This run uses the ASAP7 PDK with modified .lib files. The gates' delay, capacitance and power values were changed, so the results differ from those of the original ASAP7. The other PDK files (.lef, .gds, wire RC) are unchanged.

<file path="src/rtl/coeff_stream_loader.sv">
// coeff_stream_loader
// Writer side of the coefficient register bank. It accepts one neuron's
// coefficient set as a serial stream of 21 signed words over a valid/ready
// handshake. Words 0..19 are staged as weights and word 20 as the offset.
// Once the set is complete it issues a one-cycle EnableRegisterIn strobe so
// the bank captures all 21 values atomically.
//
// Ports:
//   CLK              rising-edge clock
//   reset            asynchronous active-high reset
//   StartLoad        begin a new load (honoured only in IDLE)
//   Abort            cancel a load in progress (honoured only in LOAD)
//   DataIn           signed coefficient word
//   DataValid        DataIn is valid this cycle
//   DataReady        loader accepts DataIn this cycle (registered)
//   Coeff00..Coeff19 staged weights to the bank
//   OffsetOut        staged offset to the bank OffsetIn
//   EnableRegisterIn one-cycle commit strobe to the bank
//   WordCount        words accepted in the current load (0..21)
//   Busy             high in LOAD and COMMIT
//   LoadDone         one-cycle pulse the cycle after the commit
module coeff_stream_loader #(
    parameter int Width = 4
) (
    input  logic             CLK,
    input  logic             reset,
    input  logic             StartLoad,
    input  logic             Abort,
    input  logic [Width-1:0] DataIn,
    input  logic             DataValid,
    output logic             DataReady,
    output logic [Width-1:0] Coeff00,
    output logic [Width-1:0] Coeff01,
    output logic [Width-1:0] Coeff02,
    output logic [Width-1:0] Coeff03,
    output logic [Width-1:0] Coeff04,
    output logic [Width-1:0] Coeff05,
    output logic [Width-1:0] Coeff06,
    output logic [Width-1:0] Coeff07,
    output logic [Width-1:0] Coeff08,
    output logic [Width-1:0] Coeff09,
    output logic [Width-1:0] Coeff10,
    output logic [Width-1:0] Coeff11,
    output logic [Width-1:0] Coeff12,
    output logic [Width-1:0] Coeff13,
    output logic [Width-1:0] Coeff14,
    output logic [Width-1:0] Coeff15,
    output logic [Width-1:0] Coeff16,
    output logic [Width-1:0] Coeff17,
    output logic [Width-1:0] Coeff18,
    output logic [Width-1:0] Coeff19,
    output logic [Width-1:0] OffsetOut,
    output logic             EnableRegisterIn,
    output logic [4:0]       WordCount,
    output logic             Busy,
    output logic             LoadDone
);

    typedef enum logic [1:0] {
        IDLE   = 2'd0,
        LOAD   = 2'd1,
        COMMIT = 2'd2
    } state_t;

    state_t           state_r;
    logic [Width-1:0] coeff_r [0:19];
    logic [Width-1:0] offset_r;
    logic [4:0]       word_count_r;
    logic             data_ready_r;
    logic             enable_r;
    logic             busy_r;
    logic             load_done_r;

    // A transfer only happens while LOAD holds DataReady high.
    logic             handshake_s;
    assign handshake_s = DataValid & data_ready_r;

    // Loader FSM: drives the handshake, stages words and emits the commit strobe.
    always_ff @(posedge CLK or posedge reset) begin
        if (reset) begin
            state_r      <= IDLE;
            for (int i = 0; i < 20; i++) begin
                coeff_r[i] <= {Width{1'b0}};
            end
            offset_r     <= {Width{1'b0}};
            word_count_r <= 5'd0;
            data_ready_r <= 1'b0;
            enable_r     <= 1'b0;
            busy_r       <= 1'b0;
            load_done_r  <= 1'b0;
        end else begin
            // Strobes are single-cycle unless re-armed below.
            enable_r    <= 1'b0;
            load_done_r <= 1'b0;
            case (state_r)
                IDLE: begin
                    if (StartLoad) begin
                        state_r      <= LOAD;
                        word_count_r <= 5'd0;
                        data_ready_r <= 1'b1;
                        busy_r       <= 1'b1;
                    end else begin
                        data_ready_r <= 1'b0;
                        busy_r       <= 1'b0;
                    end
                end
                LOAD: begin
                    // Abort wins over a coincident handshake: the word is dropped.
                    if (Abort) begin
                        state_r      <= IDLE;
                        data_ready_r <= 1'b0;
                        busy_r       <= 1'b0;
                    end else if (handshake_s) begin
                        word_count_r <= word_count_r + 5'd1;
                        if (word_count_r == 5'd20) begin
                            offset_r     <= DataIn;
                            state_r      <= COMMIT;
                            data_ready_r <= 1'b0;
                            enable_r     <= 1'b1;
                        end else begin
                            coeff_r[word_count_r] <= DataIn;
                        end
                    end else begin
                        data_ready_r <= 1'b1;
                    end
                end
                COMMIT: begin
                    state_r      <= IDLE;
                    data_ready_r <= 1'b0;
                    busy_r       <= 1'b0;
                    load_done_r  <= 1'b1;
                end
                default: begin
                    state_r      <= IDLE;
                    data_ready_r <= 1'b0;
                    busy_r       <= 1'b0;
                end
            endcase
        end
    end

    assign DataReady        = data_ready_r;
    assign EnableRegisterIn = enable_r;
    assign WordCount        = word_count_r;
    assign Busy             = busy_r;
    assign LoadDone         = load_done_r;
    assign OffsetOut        = offset_r;
    assign Coeff00 = coeff_r[0];
    assign Coeff01 = coeff_r[1];
    assign Coeff02 = coeff_r[2];
    assign Coeff03 = coeff_r[3];
    assign Coeff04 = coeff_r[4];
    assign Coeff05 = coeff_r[5];
    assign Coeff06 = coeff_r[6];
    assign Coeff07 = coeff_r[7];
    assign Coeff08 = coeff_r[8];
    assign Coeff09 = coeff_r[9];
    assign Coeff10 = coeff_r[10];
    assign Coeff11 = coeff_r[11];
    assign Coeff12 = coeff_r[12];
    assign Coeff13 = coeff_r[13];
    assign Coeff14 = coeff_r[14];
    assign Coeff15 = coeff_r[15];
    assign Coeff16 = coeff_r[16];
    assign Coeff17 = coeff_r[17];
    assign Coeff18 = coeff_r[18];
    assign Coeff19 = coeff_r[19];

endmodule

</file>
<file path="config.mk">
export PLATFORM = asap7
export DESIGN_NAME = coeff_stream_loader
export DESIGN_NICKNAME = d
export VERILOG_FILES = /design/src/rtl/coeff_stream_loader.sv
export SDC_FILE = /design/constraint.sdc
export NUM_CORES = 1
export LEC_CHECK = 0
export ABC_CLOCK_PERIOD_IN_PS = 410
export BUFFER_PORTS_ARGS = -buffer_cell BUFx2_ASAP7_75t_R
export CORE_UTILIZATION = 54
export CORNER = TC
export DETAILED_ROUTE_END_ITERATION = 7
export HOLD_SLACK_MARGIN = 10.0
export PLACE_DENSITY = 0.86
export SETUP_SLACK_MARGIN = 15.0
export SYNTH_ARGS = -nofsm -noshare
export SYNTH_HDL_FRONTEND = slang
export SYNTH_SLANG_ARGS = --single-unit
export TC_NLDM_LIB_FILES = /design/modified/asap7sc7p5t_AO_RVT_TT_nldm_211120.lib /design/modified/asap7sc7p5t_INVBUF_RVT_TT_nldm_220122.lib /design/modified/asap7sc7p5t_OA_RVT_TT_nldm_211120.lib /design/modified/asap7sc7p5t_SIMPLE_RVT_TT_nldm_211120.lib /design/modified/asap7sc7p5t_SEQ_RVT_TT_nldm_220123.lib
export TNS_END_PERCENT = 5
</file>
<file path="constraint.sdc">
# times in ps, capacitances in fF
create_clock -name CLK -period 410 [get_ports CLK]
set_input_delay 0 -clock CLK [delete_from_list [all_inputs] [get_ports CLK]]
set_output_delay 0 -clock CLK [all_outputs]
set_load 0.5 [all_outputs]
</file>
<file path="asap7_excerpts/config.mk">
# Some lines of asap7/config.mk
# The design's config.mk overrides what is set with ?=.
export DONT_USE_CELLS          = *x1p*_ASAP7* *xp*_ASAP7*
export DONT_USE_CELLS          += SDF* ICG*
export MIN_ROUTING_LAYER       ?= M2
export MIN_CLK_ROUTING_LAYER   ?= M4
export MAX_ROUTING_LAYER       ?= M7
</file>
<file path="asap7_excerpts/tech.lef">
# Some lines of asap7/lef/asap7_tech_1x_201209.lef
LAYER M1
  TYPE ROUTING ;
  DIRECTION VERTICAL ;
  PITCH 0.036 ;
  WIDTH 0.018 ;
END M1
LAYER M2
  TYPE ROUTING ;
  DIRECTION HORIZONTAL ;
  WIDTH 0.018 ;
  PITCH 0.045 0.036 ;
END M2
LAYER M3
  TYPE ROUTING ;
  DIRECTION VERTICAL ;
  PITCH 0.036 ;
  WIDTH 0.018 ;
END M3
LAYER M4
  TYPE ROUTING ;
  DIRECTION HORIZONTAL ;
  PITCH 0.048 ;
  WIDTH 0.024 ;
END M4
LAYER M5
  TYPE ROUTING ;
  DIRECTION VERTICAL ;
  PITCH 0.048 ;
  WIDTH 0.024 ;
END M5
LAYER M6
  TYPE ROUTING ;
  DIRECTION HORIZONTAL ;
  PITCH 0.064 ;
  WIDTH 0.032 ;
END M6
LAYER M7
  TYPE ROUTING ;
  DIRECTION VERTICAL ;
  PITCH 0.064 ;
  WIDTH 0.032 ;
  TYPE ROUTING ;
  DIRECTION VERTICAL ;
END M7
# Some lines of asap7/lef/asap7sc7p5t_28_R_1x_220121a.lef
SITE asap7sc7p5t
  CLASS CORE ;
  SIZE 0.054 BY 0.270 ;
END asap7sc7p5t
</file>
<file path="asap7_excerpts/setRC.tcl">
# Some lines of asap7/setRC.tcl
# Resistance in kohm and capacitance in fF, per um of wire. Final timing uses extracted values instead.
set_layer_rc -layer M2 -resistance 4.62311E-02 -capacitance 1.84542E-01
set_layer_rc -layer M3 -resistance 3.63251E-02 -capacitance 1.53955E-01
set_layer_rc -layer M4 -resistance 2.03083E-02 -capacitance 1.89434E-01
set_layer_rc -layer M5 -resistance 1.93005E-02 -capacitance 1.71593E-01
set_layer_rc -layer M6 -resistance 1.18619E-02 -capacitance 1.76146E-01
set_layer_rc -layer M7 -resistance 1.25311E-02 -capacitance 1.47030E-01
set_wire_rc -signal -resistance 3.23151E-02 -capacitance 1.73323E-01
set_wire_rc -clock -resistance 5.13971E-02 -capacitance 1.44549E-01
</file>
<file path="asap7_excerpts/modified/cells.lib">
/* Modified .lib (not the original ASAP7 values) */
/* Excerpt of the modified library that the flow read. It holds, for a selection of cell families,
   the type with the most instances after synthesis of run 1. Some cells of the worst setup path
   after layout of run 1 are included. Delay tables are given for some arcs of that path, cut to the
   rows and columns near its slews and loads. Where several tables fit an arc's edges, the slowest
   sets its delay; tables that set no delay on this path are left out. The other tables are samples,
   cut to their first index points. Units and nominal conditions, the same in each file, are given
   once. Other cells, attributes and tables are omitted. */
/* /design/modified/asap7sc7p5t_AO_RVT_TT_nldm_211120.lib (modified) */
library (asap7sc7p5t_AO_RVT_TT_nldm_211120) {
  delay_model : table_lookup;
  capacitive_load_unit (1,ff);
  leakage_power_unit : "1pW";
  time_unit : "1ps";
  voltage_unit : "1V";
  nom_voltage : 0.7;
  lu_table_template (delay_template_7x7_x1) {
    variable_1 : input_net_transition;
    variable_2 : total_output_net_capacitance;
  }
  cell (AO21x1_ASAP7_75t_R) {
    area : 0.08748;
    leakage_power () {
      value : 80.0798;
    }
    pin (Y) {
      direction : output;
      function : "(A1 * A2) + (B)";
      timing () {
        related_pin : "A1";
        timing_sense : positive_unate;
        timing_type : combinational;
        cell_rise (delay_template_7x7_x1) {
          index_1 ("5, 10");
          index_2 ("0.72, 1.44");
          values ( \
            "26.4207, 31.6065", \
            "28.1763, 33.3595" \
          );
        }
      }
    }
    pin (A1) {
      direction : input;
      capacitance : 0.43926;
    }
    pin (A2) {
      direction : input;
      capacitance : 0.450316;
    }
    pin (B) {
      direction : input;
      capacitance : 0.450882;
    }
  }
}
/* /design/modified/asap7sc7p5t_INVBUF_RVT_TT_nldm_220122.lib (modified) */
library (asap7sc7p5t_INVBUF_RVT_TT_nldm_211120) {
  lu_table_template (delay_template_7x7_x1) {
    variable_1 : input_net_transition;
    variable_2 : total_output_net_capacitance;
  }
  cell (BUFx2_ASAP7_75t_R) {
    area : 0.0729;
    leakage_power () {
      value : 65.4845;
    }
    pin (Y) {
      direction : output;
      function : "A";
    }
    pin (A) {
      direction : input;
      capacitance : 0.55565;
    }
  }
  cell (BUFx3_ASAP7_75t_R) {
    area : 0.08748;
    pin (Y) {
      direction : output;
      function : "A";
      timing () {
        related_pin : "A";
        timing_sense : positive_unate;
        timing_type : combinational;
        cell_fall (delay_template_7x7_x1) {
          index_1 ("40, 80");
          index_2 ("5.76, 11.52, 23.04, 46.08");
          values ( \
            "44.3991, 53.0387, 69.249, 101.503", \
            "55.9771, 64.9123, 81.2816, 113.549" \
          );
        }
      }
    }
    pin (A) {
      direction : input;
      capacitance : 0.654774;
    }
  }
  cell (INVx1_ASAP7_75t_R) {
    area : 0.04374;
    leakage_power () {
      value : 25.5794;
    }
    pin (Y) {
      direction : output;
      function : "!A";
      timing () {
        related_pin : "A";
        timing_sense : negative_unate;
        timing_type : combinational;
        cell_rise (delay_template_7x7_x1) {
          index_1 ("5, 10");
          index_2 ("0.72, 1.44, 2.88");
          values ( \
            "6.76901, 9.64443, 15.264", \
            "8.52537, 11.3836, 16.9666" \
          );
        }
      }
    }
    pin (A) {
      direction : input;
      capacitance : 0.595131;
    }
  }
}
/* /design/modified/asap7sc7p5t_OA_RVT_TT_nldm_211120.lib (modified) */
library (asap7sc7p5t_OA_RVT_TT_nldm_211120) {
  lu_table_template (delay_template_7x7_x1) {
    variable_1 : input_net_transition;
    variable_2 : total_output_net_capacitance;
  }
  power_lut_template (power_template_7x7_x1) {
    variable_1 : input_transition_time;
    variable_2 : total_output_net_capacitance;
  }
  cell (OA21x2_ASAP7_75t_R) {
    area : 0.10206;
    leakage_power () {
      value : 80.0199;
    }
    pin (Y) {
      direction : output;
      function : "(A1 * B) + (A2 * B)";
      timing () {
        related_pin : "B";
        timing_sense : positive_unate;
        timing_type : combinational;
        when : "(A1 * !A2)";
        cell_fall (delay_template_7x7_x1) {
          index_1 ("5, 10, 20, 40");
          index_2 ("1.44, 2.88");
          values ( \
            "24.687, 29.049", \
            "27.3167, 31.6747", \
            "32.569, 36.9269", \
            "41.456, 45.9796" \
          );
        }
      }
      internal_power () {
        related_pin : "B";
        when : "(!A1 * A2)";
        rise_power (power_template_7x7_x1) {
          index_1 ("5, 10");
          index_2 ("1.44, 2.88, 5.76");
          values ( \
            "0.156185, 0.163733, 0.17139", \
            "0.152855, 0.160175, 0.168029" \
          );
        }
      }
    }
    pin (A1) {
      direction : input;
      capacitance : 0.504762;
    }
    pin (A2) {
      direction : input;
      capacitance : 0.532251;
    }
    pin (B) {
      direction : input;
      capacitance : 0.521115;
    }
  }
}
/* /design/modified/asap7sc7p5t_SIMPLE_RVT_TT_nldm_211120.lib (modified) */
library (asap7sc7p5t_SIMPLE_RVT_TT_nldm_211120) {
  lu_table_template (delay_template_7x7_x1) {
    variable_1 : input_net_transition;
    variable_2 : total_output_net_capacitance;
  }
  power_lut_template (power_template_7x7_x1) {
    variable_1 : input_transition_time;
    variable_2 : total_output_net_capacitance;
  }
  cell (AND3x1_ASAP7_75t_R) {
    area : 0.08748;
    leakage_power () {
      value : 44.3344;
    }
    pin (Y) {
      direction : output;
      function : "(A * B * C)";
      timing () {
        related_pin : "A";
        timing_sense : positive_unate;
        timing_type : combinational;
        cell_rise (delay_template_7x7_x1) {
          index_1 ("5, 10");
          index_2 ("0.72, 1.44, 2.88");
          values ( \
            "18.1797, 21.319, 26.688", \
            "19.2552, 22.4338, 27.7411" \
          );
        }
      }
    }
    pin (A) {
      direction : input;
      capacitance : 0.548472;
    }
    pin (B) {
      direction : input;
      capacitance : 0.514304;
    }
    pin (C) {
      direction : input;
      capacitance : 0.51363;
    }
  }
  cell (NAND2x1_ASAP7_75t_R) {
    area : 0.08748;
    leakage_power () {
      value : 50.1795;
    }
    pin (Y) {
      direction : output;
      function : "(!A) + (!B)";
      timing () {
        related_pin : "A";
        timing_sense : negative_unate;
        timing_type : combinational;
        cell_rise (delay_template_7x7_x1) {
          index_1 ("5, 10");
          index_2 ("0.72, 1.44, 2.88");
          values ( \
            "9.33939, 12.0072, 17.2105", \
            "10.8833, 13.6386, 18.8246" \
          );
        }
      }
    }
    pin (A) {
      direction : input;
      capacitance : 0.841656;
    }
    pin (B) {
      direction : input;
      capacitance : 0.841781;
    }
  }
  cell (NOR2x1_ASAP7_75t_R) {
    area : 0.08748;
    leakage_power () {
      value : 53.3408;
    }
    pin (Y) {
      direction : output;
      function : "(!A * !B)";
      timing () {
        related_pin : "A";
        timing_sense : negative_unate;
        timing_type : combinational;
        cell_rise (delay_template_7x7_x1) {
          index_1 ("5, 10");
          index_2 ("0.72, 1.44, 2.88");
          values ( \
            "9.30614, 12.1194, 17.6615", \
            "10.8138, 13.6492, 19.2202" \
          );
        }
      }
    }
    pin (A) {
      direction : input;
      capacitance : 0.911238;
    }
    pin (B) {
      direction : input;
      capacitance : 0.925634;
    }
  }
  cell (OR4x1_ASAP7_75t_R) {
    area : 0.10206;
    leakage_power () {
      value : 63.9554;
    }
    pin (Y) {
      direction : output;
      function : "(A) + (B) + (C) + (D)";
      timing () {
        related_pin : "B";
        timing_sense : positive_unate;
        timing_type : combinational;
        cell_fall (delay_template_7x7_x1) {
          index_1 ("40, 80, 160");
          index_2 ("0.72, 1.44");
          values ( \
            "53.5647, 58.7135", \
            "62.7252, 68.1504", \
            "77.0078, 82.6558" \
          );
        }
      }
      internal_power () {
        related_pin : "D";
        rise_power (power_template_7x7_x1) {
          index_1 ("5, 10");
          index_2 ("0.72, 1.44");
          values ( \
            "0.0952332, 0.0991515", \
            "0.0921892, 0.0959203" \
          );
        }
      }
    }
    pin (A) {
      direction : input;
      capacitance : 0.554443;
    }
    pin (B) {
      direction : input;
      capacitance : 0.513225;
    }
    pin (C) {
      direction : input;
      capacitance : 0.509433;
    }
    pin (D) {
      direction : input;
      capacitance : 0.527526;
    }
  }
  cell (OR5x1_ASAP7_75t_R) {
    area : 0.11664;
    pin (Y) {
      direction : output;
      function : "(A) + (B) + (C) + (D) + (E)";
      timing () {
        related_pin : "C";
        timing_sense : positive_unate;
        timing_type : combinational;
        cell_fall (delay_template_7x7_x1) {
          index_1 ("40, 80");
          index_2 ("5.76, 11.52, 23.04");
          values ( \
            "93.6032, 119.683, 168.184", \
            "102.323, 128.612, 177.061" \
          );
        }
      }
    }
    pin (A) {
      direction : input;
      capacitance : 0.480495;
    }
    pin (B) {
      direction : input;
      capacitance : 0.43679;
    }
    pin (C) {
      direction : input;
      capacitance : 0.435246;
    }
    pin (D) {
      direction : input;
      capacitance : 0.435831;
    }
    pin (E) {
      direction : input;
      capacitance : 0.470528;
    }
  }
  cell (TIEHIx1_ASAP7_75t_R) {
    area : 0.04374;
    leakage_power () {
      value : 0.499795;
    }
    pin (H) {
      direction : output;
      function : "1";
    }
  }
}
/* /design/modified/asap7sc7p5t_SEQ_RVT_TT_nldm_220123.lib (modified) */
library (asap7sc7p5t_SEQ_RVT_TT_nldm_220123) {
  lu_table_template (delay_template_7x7) {
    variable_1 : input_net_transition;
    variable_2 : total_output_net_capacitance;
  }
  power_lut_template (passive_power_template_7x1) {
    variable_1 : input_transition_time;
  }
  cell (DFFASRHQNx1_ASAP7_75t_R) {
    area : 0.37908;
    leakage_power () {
      value : 141.392;
    }
    pin (QN) {
      direction : output;
      function : "IQN";
      timing () {
        related_pin : "CLK";
        timing_sense : non_unate;
        timing_type : rising_edge;
        cell_fall (delay_template_7x7) {
          index_1 ("20, 40");
          index_2 ("2.88, 5.76");
          values ( \
            "66.5217, 78.8787", \
            "71.736, 84.0966" \
          );
        }
      }
    }
    pin (CLK) {
      direction : input;
      capacitance : 0.518447;
      internal_power () {
        when : "(!D * !RESETN * !SETN * !QN)";
        rise_power (passive_power_template_7x1) {
          index_1 ("5, 10");
          values ( \
            "0.38717, 0.382957" \
          );
        }
      }
    }
    pin (D) {
      direction : input;
      capacitance : 0.62908;
    }
    pin (RESETN) {
      direction : input;
      capacitance : 0.828565;
    }
    pin (SETN) {
      direction : input;
      capacitance : 1.20898;
    }
    ff (IQN,IQNN) {
      clear : "!SETN";
      clocked_on : "CLK";
      next_state : "!D";
      preset : "!RESETN";
    }
  }
}
</file>
The following results are with the modified .lib, not the original.
# Word level (Yosys, flattened, before mapping)
# Cells that the tools add are included.
# Widths: inputs -> output; s select.
# totals
input_bits	9
regBits	95
output_inout_bits	93
wordCells	75
# op_classes
add_sub_neg	1
magnitude_cmp	2
n_mux	24
n_reduce_logical	7
n_eq_ne	10
bitwise	4
# op_table
cell	count
$bwmux 80	1
$demux 4 s5	1
$mux 5	3
$reduce_and 4->1	3
$mux 1	10
$pmux 5 s2	1
$mux 2	4
$ne 2x2->1 const B	4
$ge 6x6->1 const B	1
$lt 6x1->1 const B	1
$ne 3x3->1 const B	2
$not 5->6	1
$add 5x1->5 const B	1
$eq 5x5->1 const B	1
$mux 4	1
$ne 4x4->1 const B	1
$pmux 1 s2	2
$pmux 2 s2	1
$reduce_and 3->1	1
$eq 2x1->1 const B	1
$eq 2x2->1 const B	1
$logic_not 2->1	1
$not 1->1	2
$reduce_bool 2->1	1
other kinds (2)	2

# Longest topological paths before layout
# Gate-level depths: netlist of run 1.
# depth
ltp_word	6
mapped_depth	6
depth_no_buf	4

# Worst setup path before layout of run 1
# OpenSTA, ideal clock, no wires.
# synth_timing
kind	flip-flop to flip-flop
start	register state_r[0]
end	register coeff_r (netlist bit Coeff12[0])
setup_ps	7.8
t_arrival_ps	304.1
path_stages_with_launch	6
setup_slack_ps	98.1
required_time_ps	402.2
synth_period_minus_slack_ps	311.9
n_path_buf	2
path_cell_list	DFFASRHQNx1 -> OR5x1 -> BUFx3 -> BUFx2 -> OR4x1 -> OA21x2
# synth_via
elab_chain_len	2
# synth_rtl
item	line	rtl
from (decl)	65	state_t state_r;
from (signal assigned)	81	state_r <= IDLE;
from (signal assigned)	98	state_r <= LOAD;
from (signal assigned)	110	state_r <= IDLE;
$eq 2x1->1	95	case (state_r)
$reduce_and 4->1 (no line)	n/a	
to (signal, indexed assignment)	83	coeff_r[i] <= {Width{1'b0}};
to (signal, indexed assignment)	121	coeff_r[word_count_r] <= DataIn;
to (decl)	66	logic [Width-1:0] coeff_r [0:19];
# No other way between the ends.
# A chain may end at the register's enable or synchronous reset.

# Worst setup path in the final report of run 1
# layout_timing
start	register state_r[0]
end	register coeff_r (netlist bit Coeff11[3])
# The elaborated chain is that of the path after synthesis.

# The excerpt's cells in the synthesized netlist of run 1
# synth_cells_by_type
lib_cell	count	area_um2
INVx1	101	4.418
DFFASRHQNx1	95	36.013
OA21x2	68	6.940
OR4x1	50	5.103
BUFx2	31	2.260
AO21x1	23	2.012
AND3x1	19	1.662
NAND2x1	8	0.700
NOR2x1	7	0.612
BUFx3	4	0.350
OR5x1	3	0.350
TIEHIx1	1	0.044
other types (11)	63	6.590
total	473	67.053

# Cell delays on the worst setup path of the routed design of run 1
# With extracted wires. A load is pins plus wire; the timer also models wire resistance, so a delay can differ from the table's value at that load.
# layout_launch
kind	flip-flop to flip-flop
launch_clk_at_ps	86.5
# layout_arcs
lib_cell	pins	edges	input_wire_delay_ps	in_slew_ps	fanout	load_cap_fF	arc_delay_ps	t_out_ps
DFFASRHQNx1	CLK->QN	rise->fall	0.0	37.3	8	5.56	82.3	168.9
OR5x1	C->Y	fall->fall	0.3	52.4	10	6.97	101.3	270.4
BUFx3	A->Y	fall->fall	0.5	77.8	26	17.73	70.3	341.2
OR4x1	B->Y	fall->fall	6.2	66.5	1	0.79	60.1	407.5
OA21x2	B->Y	fall->fall	0.1	19.8	1	0.95	31.0	438.6
# layout_capture
t_arrival_ps	438.7
required_time_ps	493.0
setup_slack_ps	54.3

The following results are with the modified .lib, not the original.
==> results.json, run 1 <==
{
  "status": "finished, final reports clean",
  "synthTopCellsByCount": "INVx1, DFFASRHQNx1, OA21x2, OR4x1, BUFx2",
  "wl_m2_um": 466,
  "first_global_vias": 4777,
  "ys_warn_count": 1,
  "vias": 5211,
  "fin_cells": 750,
  "slew_headroom_pct": 44.5,
  "cp-start-kind": "register",
  "syn_inst": 473,
  "finalSetupViolCount": 0,
  "cp-end-kind": "register",
  "hpwl_um": 1060,
  "ant_nets": 0,
  "syn_area_sq_um": 67.1,
  "cap_violations": 0,
  "synth_seq_area_share_pct": 53.7,
  "io_buffers": 101,
  "drc_errors": 0,
  "path_max_fanout": 26,
  "htreeDepth": 3,
  "cts_max_path_buffers": 2,
  "rsz0062_at_grt": "no",
  "critPathKind": "register to register",
  "synth_area_leaders": "DFFASRHQNx1, OA21x2, OR4x1",
  "ys.flop_type": "DFFASRHQNx1",
  "path_clk_slew_ps": 39,
  "gr-total-overflow": 0,
  "drive_above_1_share_pct": 33.1,
  "period_needed_ps": 356,
  "tightest_slew_ps": 178,
  "arrival_ps": 439,
  "root_buffer": "BUFx4",
  "fin_worst_skew_ps": 5.98,
  "synthArstFlopShare_pct": 100,
  "grt_use_total_pct": 10.6,
  "largest_reg_flops": 5,
  "core_area_sq_um": 120,
  "wl_m4_um": 197,
  "synth_area_leader_cell": "DFFASRHQNx1",
  "insertion_delay_ps": 87,
  "die_height_um": 13.1,
  "dr_wl_m3_um": 760,
  "fin_nets": 674,
  "cp.required_ps": 493,
  "cts_tree": "done",
  "ys_seq_elements": 95,
  "first_pass_iters": 4,
  "syn_avg_cell_area_sq_um": 0.142,
  "synth_cell_types": 23,
  "die_w_um": 13.1,
  "p_leak_uw": 0.0334,
  "diodes": 0,
  "placedCellCount": 716,
  "ir_drop_mv": 5.14,
  "fmax_ghz": 2.81,
  "grt_max_degree": 55,
  "initial_core_util_pct": 56.1,
  "yosysMostFrequentCell": "INVx1",
  "ioPinCount": 102,
  "post-synth-top-area-fraction_pct": 53.7,
  "dieArea_sq_um": 173,
  "wl_um": 1490,
  "cts.sink_count": 95,
  "viasPerCell": 6.95,
  "cts_made_buffers": 9,
  "area_growth_pct": 23.3,
  "grt_pass1_wl_um": 2420,
  "fin_tns_setup_ps": 0,
  "p_per_area_nw_per_um2": 8700,
  "cts_setup_buffers": 0,
  "fin_crit_sh_pct": 86.7,
  "core.rowCount": 40,
  "hp-class": "input pin to register",
  "drv_slew": 0,
  "globalplace.congestion": 0.582,
  "drtIter0Drc": 114,
  "final_hold_viol_count": 0,
  "wl_per_cell_um": 1.98
}
## power breakdown
group	switching [uW]	leakage, uW	internal, uW
Clock	99.8	0.00179	154
Combinational	75.5	0.0243	66.3
Sequential	14.1	0.00729	309
Total	189	0.0334	530
## worst paths after layout
| kind | from | cells after the start | to | slack [ps] |
|---|---|---|---|---|
| worst max-delay path | state_r[0] | 4 | Coeff11[3] | 54 |
| worst min-delay path | DataIn[1] | 3 | Coeff04[1] | 13 |
| worst max register to register | state_r[0] | 4 | Coeff11[3] | 54 |
| worst min register to register | Coeff09[1] | 1 | Coeff09[1] | 58 |
| max in group asynchronous | reset | 6 | Coeff11[3] | 335 |
| min in group asynchronous | reset | 6 | Coeff04[0] | 14 |
## logic make-up after synthesis
kind of cell           synth area share [%]
AOI/OAI and AO/OA                      17.6
buffers and inverters                  10.7
DFF                                    53.7
other                                0.0652
and+or+nand+nor                        18.0
## per-stage QoR
step,hold WS (ps),power [uW],setup slack [ps],util [%],instance area (sq um)
global route,11.5,736,48.7,69.2,82.7
finish,13.5,719,54.3,69.2,82.7
global placement,51.0,469,77.2,65.7,78.6
floorplan,32.0,435,98.1,-,71.2
detailed placement,50.8,472,69.8,65.7,78.6
CTS,10.5,720,63.1,69.2,82.7
## worst max-delay path, cell delays in order (launching register included)
cell and delay (ps):
DFFASRHQNx1 82, OR5x1 101, BUFx3 70, OR4x1 60, OA21x2 31
## area by class of cell
type | count | area (sq um)
clock buffers | 15 | 2.58
clock inverters | 1 | 0.0875
fillers | 593 | 36.9
inverters | 103 | 4.56
multi-input cells | 239 | 23.9
flip-flops and latches | 95 | 36.0
well taps | 80 | 2.33
tie cells | 95 | 4.16
repair buffers | 122 | 9.10
## layer usage
| layer | track usage (%) | vias to the layer above | part of all wire, % |
|---|---|---|---|
| M6 | 0 | 0 | 0 |
| M7 | 0 | - | 0 |
| M2 | 24.1 | 2757 | 31 |
| M3 | 21.8 | 502 | 51 |
| M5 | 3.26 | 0 | 4.0 |
| M1 | - | 1866 | - |
| M4 | 2.96 | 86 | 13 |
## what timing repair did
action	4_1_cts	5_1_grt
hold buffers	18	0
setup endpoints to repair	0	0
endpoints found under the hold margin	100	0
## layout by cell type (no fill, tap or decap)
| cell | n |
|---|---|
| TIEHIx1 | 95 |
| NOR2x1 | 7 |
| AOI211x1 | 1 |
| OA21x2 | 68 |
| AND4x1 | 18 |
| AO32x1 | 2 |
| OR5x1 | 3 |
| INVx1 | 100 |
| OAI21x1 | 2 |
| BUFx6f | 1 |
| AO21x1 | 23 |
| AO31x2 | 1 |
| BUFx3 | 2 |
| AND2x2 | 7 |
| AND5x1 | 1 |
| INVx2 | 2 |
| DFFASRHQNx1 | 95 |
| AOI21x1 | 17 |
| OR2x2 | 5 |
| BUFx4f | 3 |
| BUFx8 | 1 |
| BUFx2 | 118 |
| OR3x1 | 7 |
| INVx4 | 1 |
| INVx3 | 1 |
| BUFx4 | 9 |
| NAND2x1 | 8 |
| OR4x1 | 50 |
| BUFx24 | 3 |
| AND3x1 | 19 |
No activity file was read; power rests on OpenSTA's default activity.
==> inputs of run 2 (changes only) <==
ABC_CLOCK_PERIOD_IN_PS = 335   (was 410)
clock period = 335 ps   (was 410 ps; I/O delays follow)
The following results are with the modified .lib, not the original.
==> results.json, run 2 (synthesized netlist as in run 1, its figures left out) <==
{
  "status": "finished, final reports clean",
  "drv_slew": 0,
  "globalplace.congestion": 0.587,
  "tightest_slew_ps": 120,
  "cts.sink_count": 95,
  "arrival_ps": 396,
  "first_global_vias": 4800,
  "path_clk_slew_ps": 37,
  "cap_violations": 0,
  "clock_power_share_pct": 26.9,
  "hp-class": "input pin to register",
  "first_pass_iters": 4,
  "path_max_fanout": 45,
  "wl_per_cell_um": 2.03,
  "power.net_switching_uw": 229,
  "core.rowCount": 40,
  "io_buffers": 101,
  "fin_crit_sh_pct": 93.5,
  "ioPinCount": 102,
  "critPathKind": "register to register",
  "gr-total-overflow": 0,
  "finalSetupViolCount": 0,
  "dieArea_sq_um": 173,
  "area_growth_pct": 22.4,
  "core_area_sq_um": 120,
  "rsz0062_at_grt": "no",
  "final_cell_mix": "BUFx2, INVx1, DFFASRHQNx1, TIEHIx1, OA21x2",
  "power_frac_comb_pct": 22.7,
  "insertion_delay_ps": 87,
  "period_needed_ps": 313,
  "cts_max_path_buffers": 2,
  "cts_made_buffers": 9,
  "fin_nets": 678,
  "cts_setup_buffers": 0,
  "vias": 5247,
  "p_seq_share_pct": 50.4,
  "slew_headroom_pct": 62.5,
  "hpwl_um": 1090,
  "drc_errors": 0,
  "cp-end-kind": "register",
  "ir_drop_mv": 5.25,
  "ant_nets": 0,
  "drtIter0Drc": 201,
  "cp-start-kind": "register",
  "grt_max_degree": 48,
  "intPower_uw": 554,
  "fmax_ghz": 3.19,
  "cts_tree": "done",
  "swShare_pct": 29.2,
  "cp.required_ps": 418,
  "final_common_cell": "BUFx2",
  "grt_use_total_pct": 10.8,
  "die_height_um": 13.1,
  "viasPerCell": 6.96,
  "hold_ws_ps": 12.7,
  "fin_tns_setup_ps": 0,
  "wl_um": 1530,
  "final_hold_viol_count": 0,
  "htreeDepth": 3,
  "initial_core_util_pct": 56.1,
  "largest_reg_flops": 5,
  "root_buffer": "BUFx4",
  "grt_pass1_wl_um": 2450,
  "p_leak_uw": 0.0330,
  "fin_worst_skew_ps": 5.57,
  "drive_above_1_share_pct": 33.7,
  "die_w_um": 13.1,
  "p_per_area_nw_per_um2": 9540,
  "diodes": 0
}
[run 2: final cells by class]
cell class | count | area [sq um]
Fill cell | 599 | 37.5
Sequential cell | 95 | 36.0
Multi-Input combinational cell | 239 | 23.9
Timing Repair Buffer | 126 | 9.49
Inverter | 103 | 4.56
Tie cell | 95 | 4.16
Tap cell | 80 | 2.33
Clock buffer | 14 | 1.46
Clock inverter | 2 | 0.175
[run 2: repair_timing]
item	4_1_cts	5_1_grt
hold endpoints to repair	96	0
hold buffers	17	0
endpoints found under the setup margin	0	44
[run 2: worst max-delay path: stages, from the launching register on]
cell	delay, ps
DFFASRHQNx1	63
INVx2	12
OR5x1	62
BUFx5	65
OR4x1	63
OA21x2	31
[run 2: path summary, 6_finish.rpt]
path / from / endpoint / slack [ps] / depth (start not counted)
max in group asynchronous: reset / WordCount[4] / 221 / 7
worst max-delay path: state_r[1] / Coeff06[2] / 22 / 5
worst min register to register: Coeff09[1] / Coeff09[1] / 58 / 1
worst max register to register: state_r[1] / Coeff06[2] / 22 / 5
min in group asynchronous: reset / Busy / 13 / 6
worst min-delay path: DataIn[3] / Coeff04[3] / 13 / 3
[run 2: power by group through the flow]
stage	Sequential [uW]	Combinational, uW	Clock (uW)
6_report	394	178	211
5_1_grt	395	188	220
4_1_cts	394	177	210
3_5_place_dp	407	172	0
3_3_place_gp	407	169	0
2_1_floorplan	401	131	0
[run 2: routing by layer]
| metal | global-route usage (%) | vias to the layer above | wire length, um |
|---|---|---|---|
| M2 | 24.1 | 2795 | 483 |
| M7 | 0 | - | 0 |
| M6 | 0 | 0 | 0 |
| M3 | 22.4 | 505 | 784 |
| M4 | 2.46 | 73 | 202 |
| M1 | - | 1874 | - |
| M5 | 3.70 | 0 | 61 |
[run 2: metrics by stage]
stage                     setup WS [ps]  cell area, sq um  total power, uW  instances  util, %
after floorplan                    23.1              71.2              532        567        -
after global placement             30.1              79.0              576        721     66.1
after detailed placement           25.2              79.0              579        721     66.1
after CTS                          19.2              82.0              782        754     68.6
after global routing               16.2              82.1              803        754     68.6
final                              21.6              82.1              783        754     68.6
==> inputs of run 3 (changes only) <==
CTS_BUF_LIST = BUFx8_ASAP7_75t_R   (was unset)
GPL_ROUTABILITY_DRIVEN = 1   (was unset)
The following results are with the modified .lib, not the original.
==> results.json, run 3 (synthesized netlist as in run 1, its figures left out) <==
{
  "power.net_switching_uw": 232,
  "hpwl_um": 1090,
  "path_max_fanout": 45,
  "power_frac_comb_pct": 21.5,
  "r2r_start": "state_r[1]",
  "crit_chain": "INVx2 -> OR5x1 -> BUFx4f -> OR4x1 -> OA21x2",
  "intPower_uw": 581,
  "fin_nets": 672,
  "fin_crit_sh_pct": 92.8,
  "path_clk_slew_ps": 25,
  "p_per_area_nw_per_um2": 9930,
  "slowest_stage": "OR5x1",
  "detailed_place.area_sq_um": 79.0,
  "finalWorstSetupSlack_ps": 24.3,
  "fin_tns_setup_ps": 0,
  "fmax_ghz": 3.22,
  "first_global_vias": 4745,
  "core.rowCount": 40,
  "swShare_pct": 28.6,
  "drtIter0Drc": 173,
  "cp-start-kind": "register",
  "initial_core_util_pct": 56.1,
  "grt_use_total_pct": 10.7,
  "final_hold_viol_count": 0,
  "diodes": 0,
  "power_uw": 814,
  "critPathKind": "register to register",
  "vias": 5124,
  "cts.sink_count": 95,
  "rsz0062_at_grt": "no",
  "grt_pass1_wl_um": 2420,
  "first_pass_iters": 4,
  "clock_power_share_pct": 29.8,
  "fin_worst_skew_ps": 4.27,
  "gr-total-overflow": 0,
  "globalplace.congestion": 0.587,
  "largest_reg_flops": 5,
  "p_seq_share_pct": 48.7,
  "r2r_cells": 5,
  "core_area_sq_um": 120,
  "ir_drop_mv": 5.47,
  "period_needed_ps": 311,
  "insertion_delay_ps": 73,
  "slowest_delay_ps": 65,
  "cts_max_path_buffers": 2,
  "drive_above_1_share_pct": 32.8,
  "wl_per_cell_um": 2.02,
  "ioPinCount": 102,
  "slew_headroom_pct": 41.3,
  "die_w_um": 13.1,
  "root_buffer": "BUFx8",
  "status": "finished, final reports clean",
  "finalSetupViolCount": 0,
  "final_cell_mix": "BUFx2, INVx1, DFFASRHQNx1, TIEHIx1, OA21x2",
  "cp.required_ps": 402,
  "cts_made_buffers": 9,
  "tightest_slew_ps": 188,
  "hp-class": "input pin to asynchronous set/reset pin",
  "area_growth_pct": 22.1,
  "final_common_cell": "BUFx2",
  "die_height_um": 13.1,
  "wl_um": 1510,
  "regToRegEndpoint": "Coeff02[0]",
  "drc_errors": 0,
  "drv_slew": 0,
  "pre_cts_ws_ps": 25.2,
  "grt_max_degree": 56,
  "arrival_ps": 377,
  "cp-end-kind": "register",
  "ant_nets": 0,
  "fin_area_sq_um": 81.9,
  "cts_tree": "done",
  "htreeDepth": 3,
  "io_buffers": 101,
  "viasPerCell": 6.85,
  "ff2ff_setup_slack_ps": 24,
  "cts_setup_buffers": 0,
  "cap_violations": 0,
  "p_leak_uw": 0.0330,
  "dieArea_sq_um": 173
}
==> run 3: worst max path at each step <==
| stage | from | endpoint | slack, ps | depth (start not counted) |
|---|---|---|---|---|
| 3_5_place_dp | state_r[1] | Coeff03[2] | 25 | 5 |
| 5_1_grt | state_r[1] | Coeff07[0] | 16 | 5 |
| 6_report | state_r[1] | Coeff02[0] | 24 | 5 |
| 3_3_place_gp | state_r[1] | Coeff07[0] | 30 | 5 |
| 2_1_floorplan | state_r[0] | Coeff12[0] | 23 | 5 |
| 4_1_cts | state_r[1] | Coeff03[2] | 21 | 5 |
==> run 3: metal layers <==
metal  wire, um  share of wire, %  global-route usage (%)
M4          196                13                    2.40
M2          485                32                    24.2
M6            0                 0                       0
M3          770                51                    22.0
M5           58               3.8                    3.77
M7            0                 0                       0
==> run 3: power by group through the flow <==
stage / clock network (uW) / registers, uW / logic [uW]
after floorplan: 0 / 401 / 131
after global placement: 0 / 407 / 169
after detailed placement: 0 / 407 / 172
after CTS: 243 / 396 / 175
after global routing: 253 / 398 / 186
final: 242 / 396 / 175
==> run 3: worst max-delay path, delay by kind of cell (launching register included) <==
family	cells	cell delay [ps]
flip-flops	1	60
AO/OA/AOI/OAI	1	30
AND/OR/NAND/NOR	2	128
buffers and inverters	2	77
==> run 3: area by class of cell <==
| type | instances | area, sq um |
|---|---|---|
| fill | 603 | 37.7 |
| sequential | 95 | 36.0 |
| multi-input combinational | 239 | 23.9 |
| timing repair buffer | 120 | 8.95 |
| inverter | 103 | 4.56 |
| tie | 95 | 4.16 |
| tap | 80 | 2.33 |
| clock buffer | 9 | 1.57 |
| clock inverter | 7 | 0.452 |
==> run 3: timing repair <==
| item | 4_1_cts | 5_1_grt |
|---|---|---|
| hold buffers | 11 | 0 |
| hold endpoints to repair | 82 | 0 |
| gates resized for setup | 0 | 2 |
| endpoints found under the setup margin | 0 | 43 |
==> run 3: stage by stage <==
stage                     util (%)  hold slack (ps)  std cells
final                         68.5             15.8        748
after global placement        66.1             53.5        721
after floorplan                  -             32.0        567
after CTS                     68.5             14.0        748
after detailed placement      66.1             54.0        721
after global routing          68.5             16.0        748
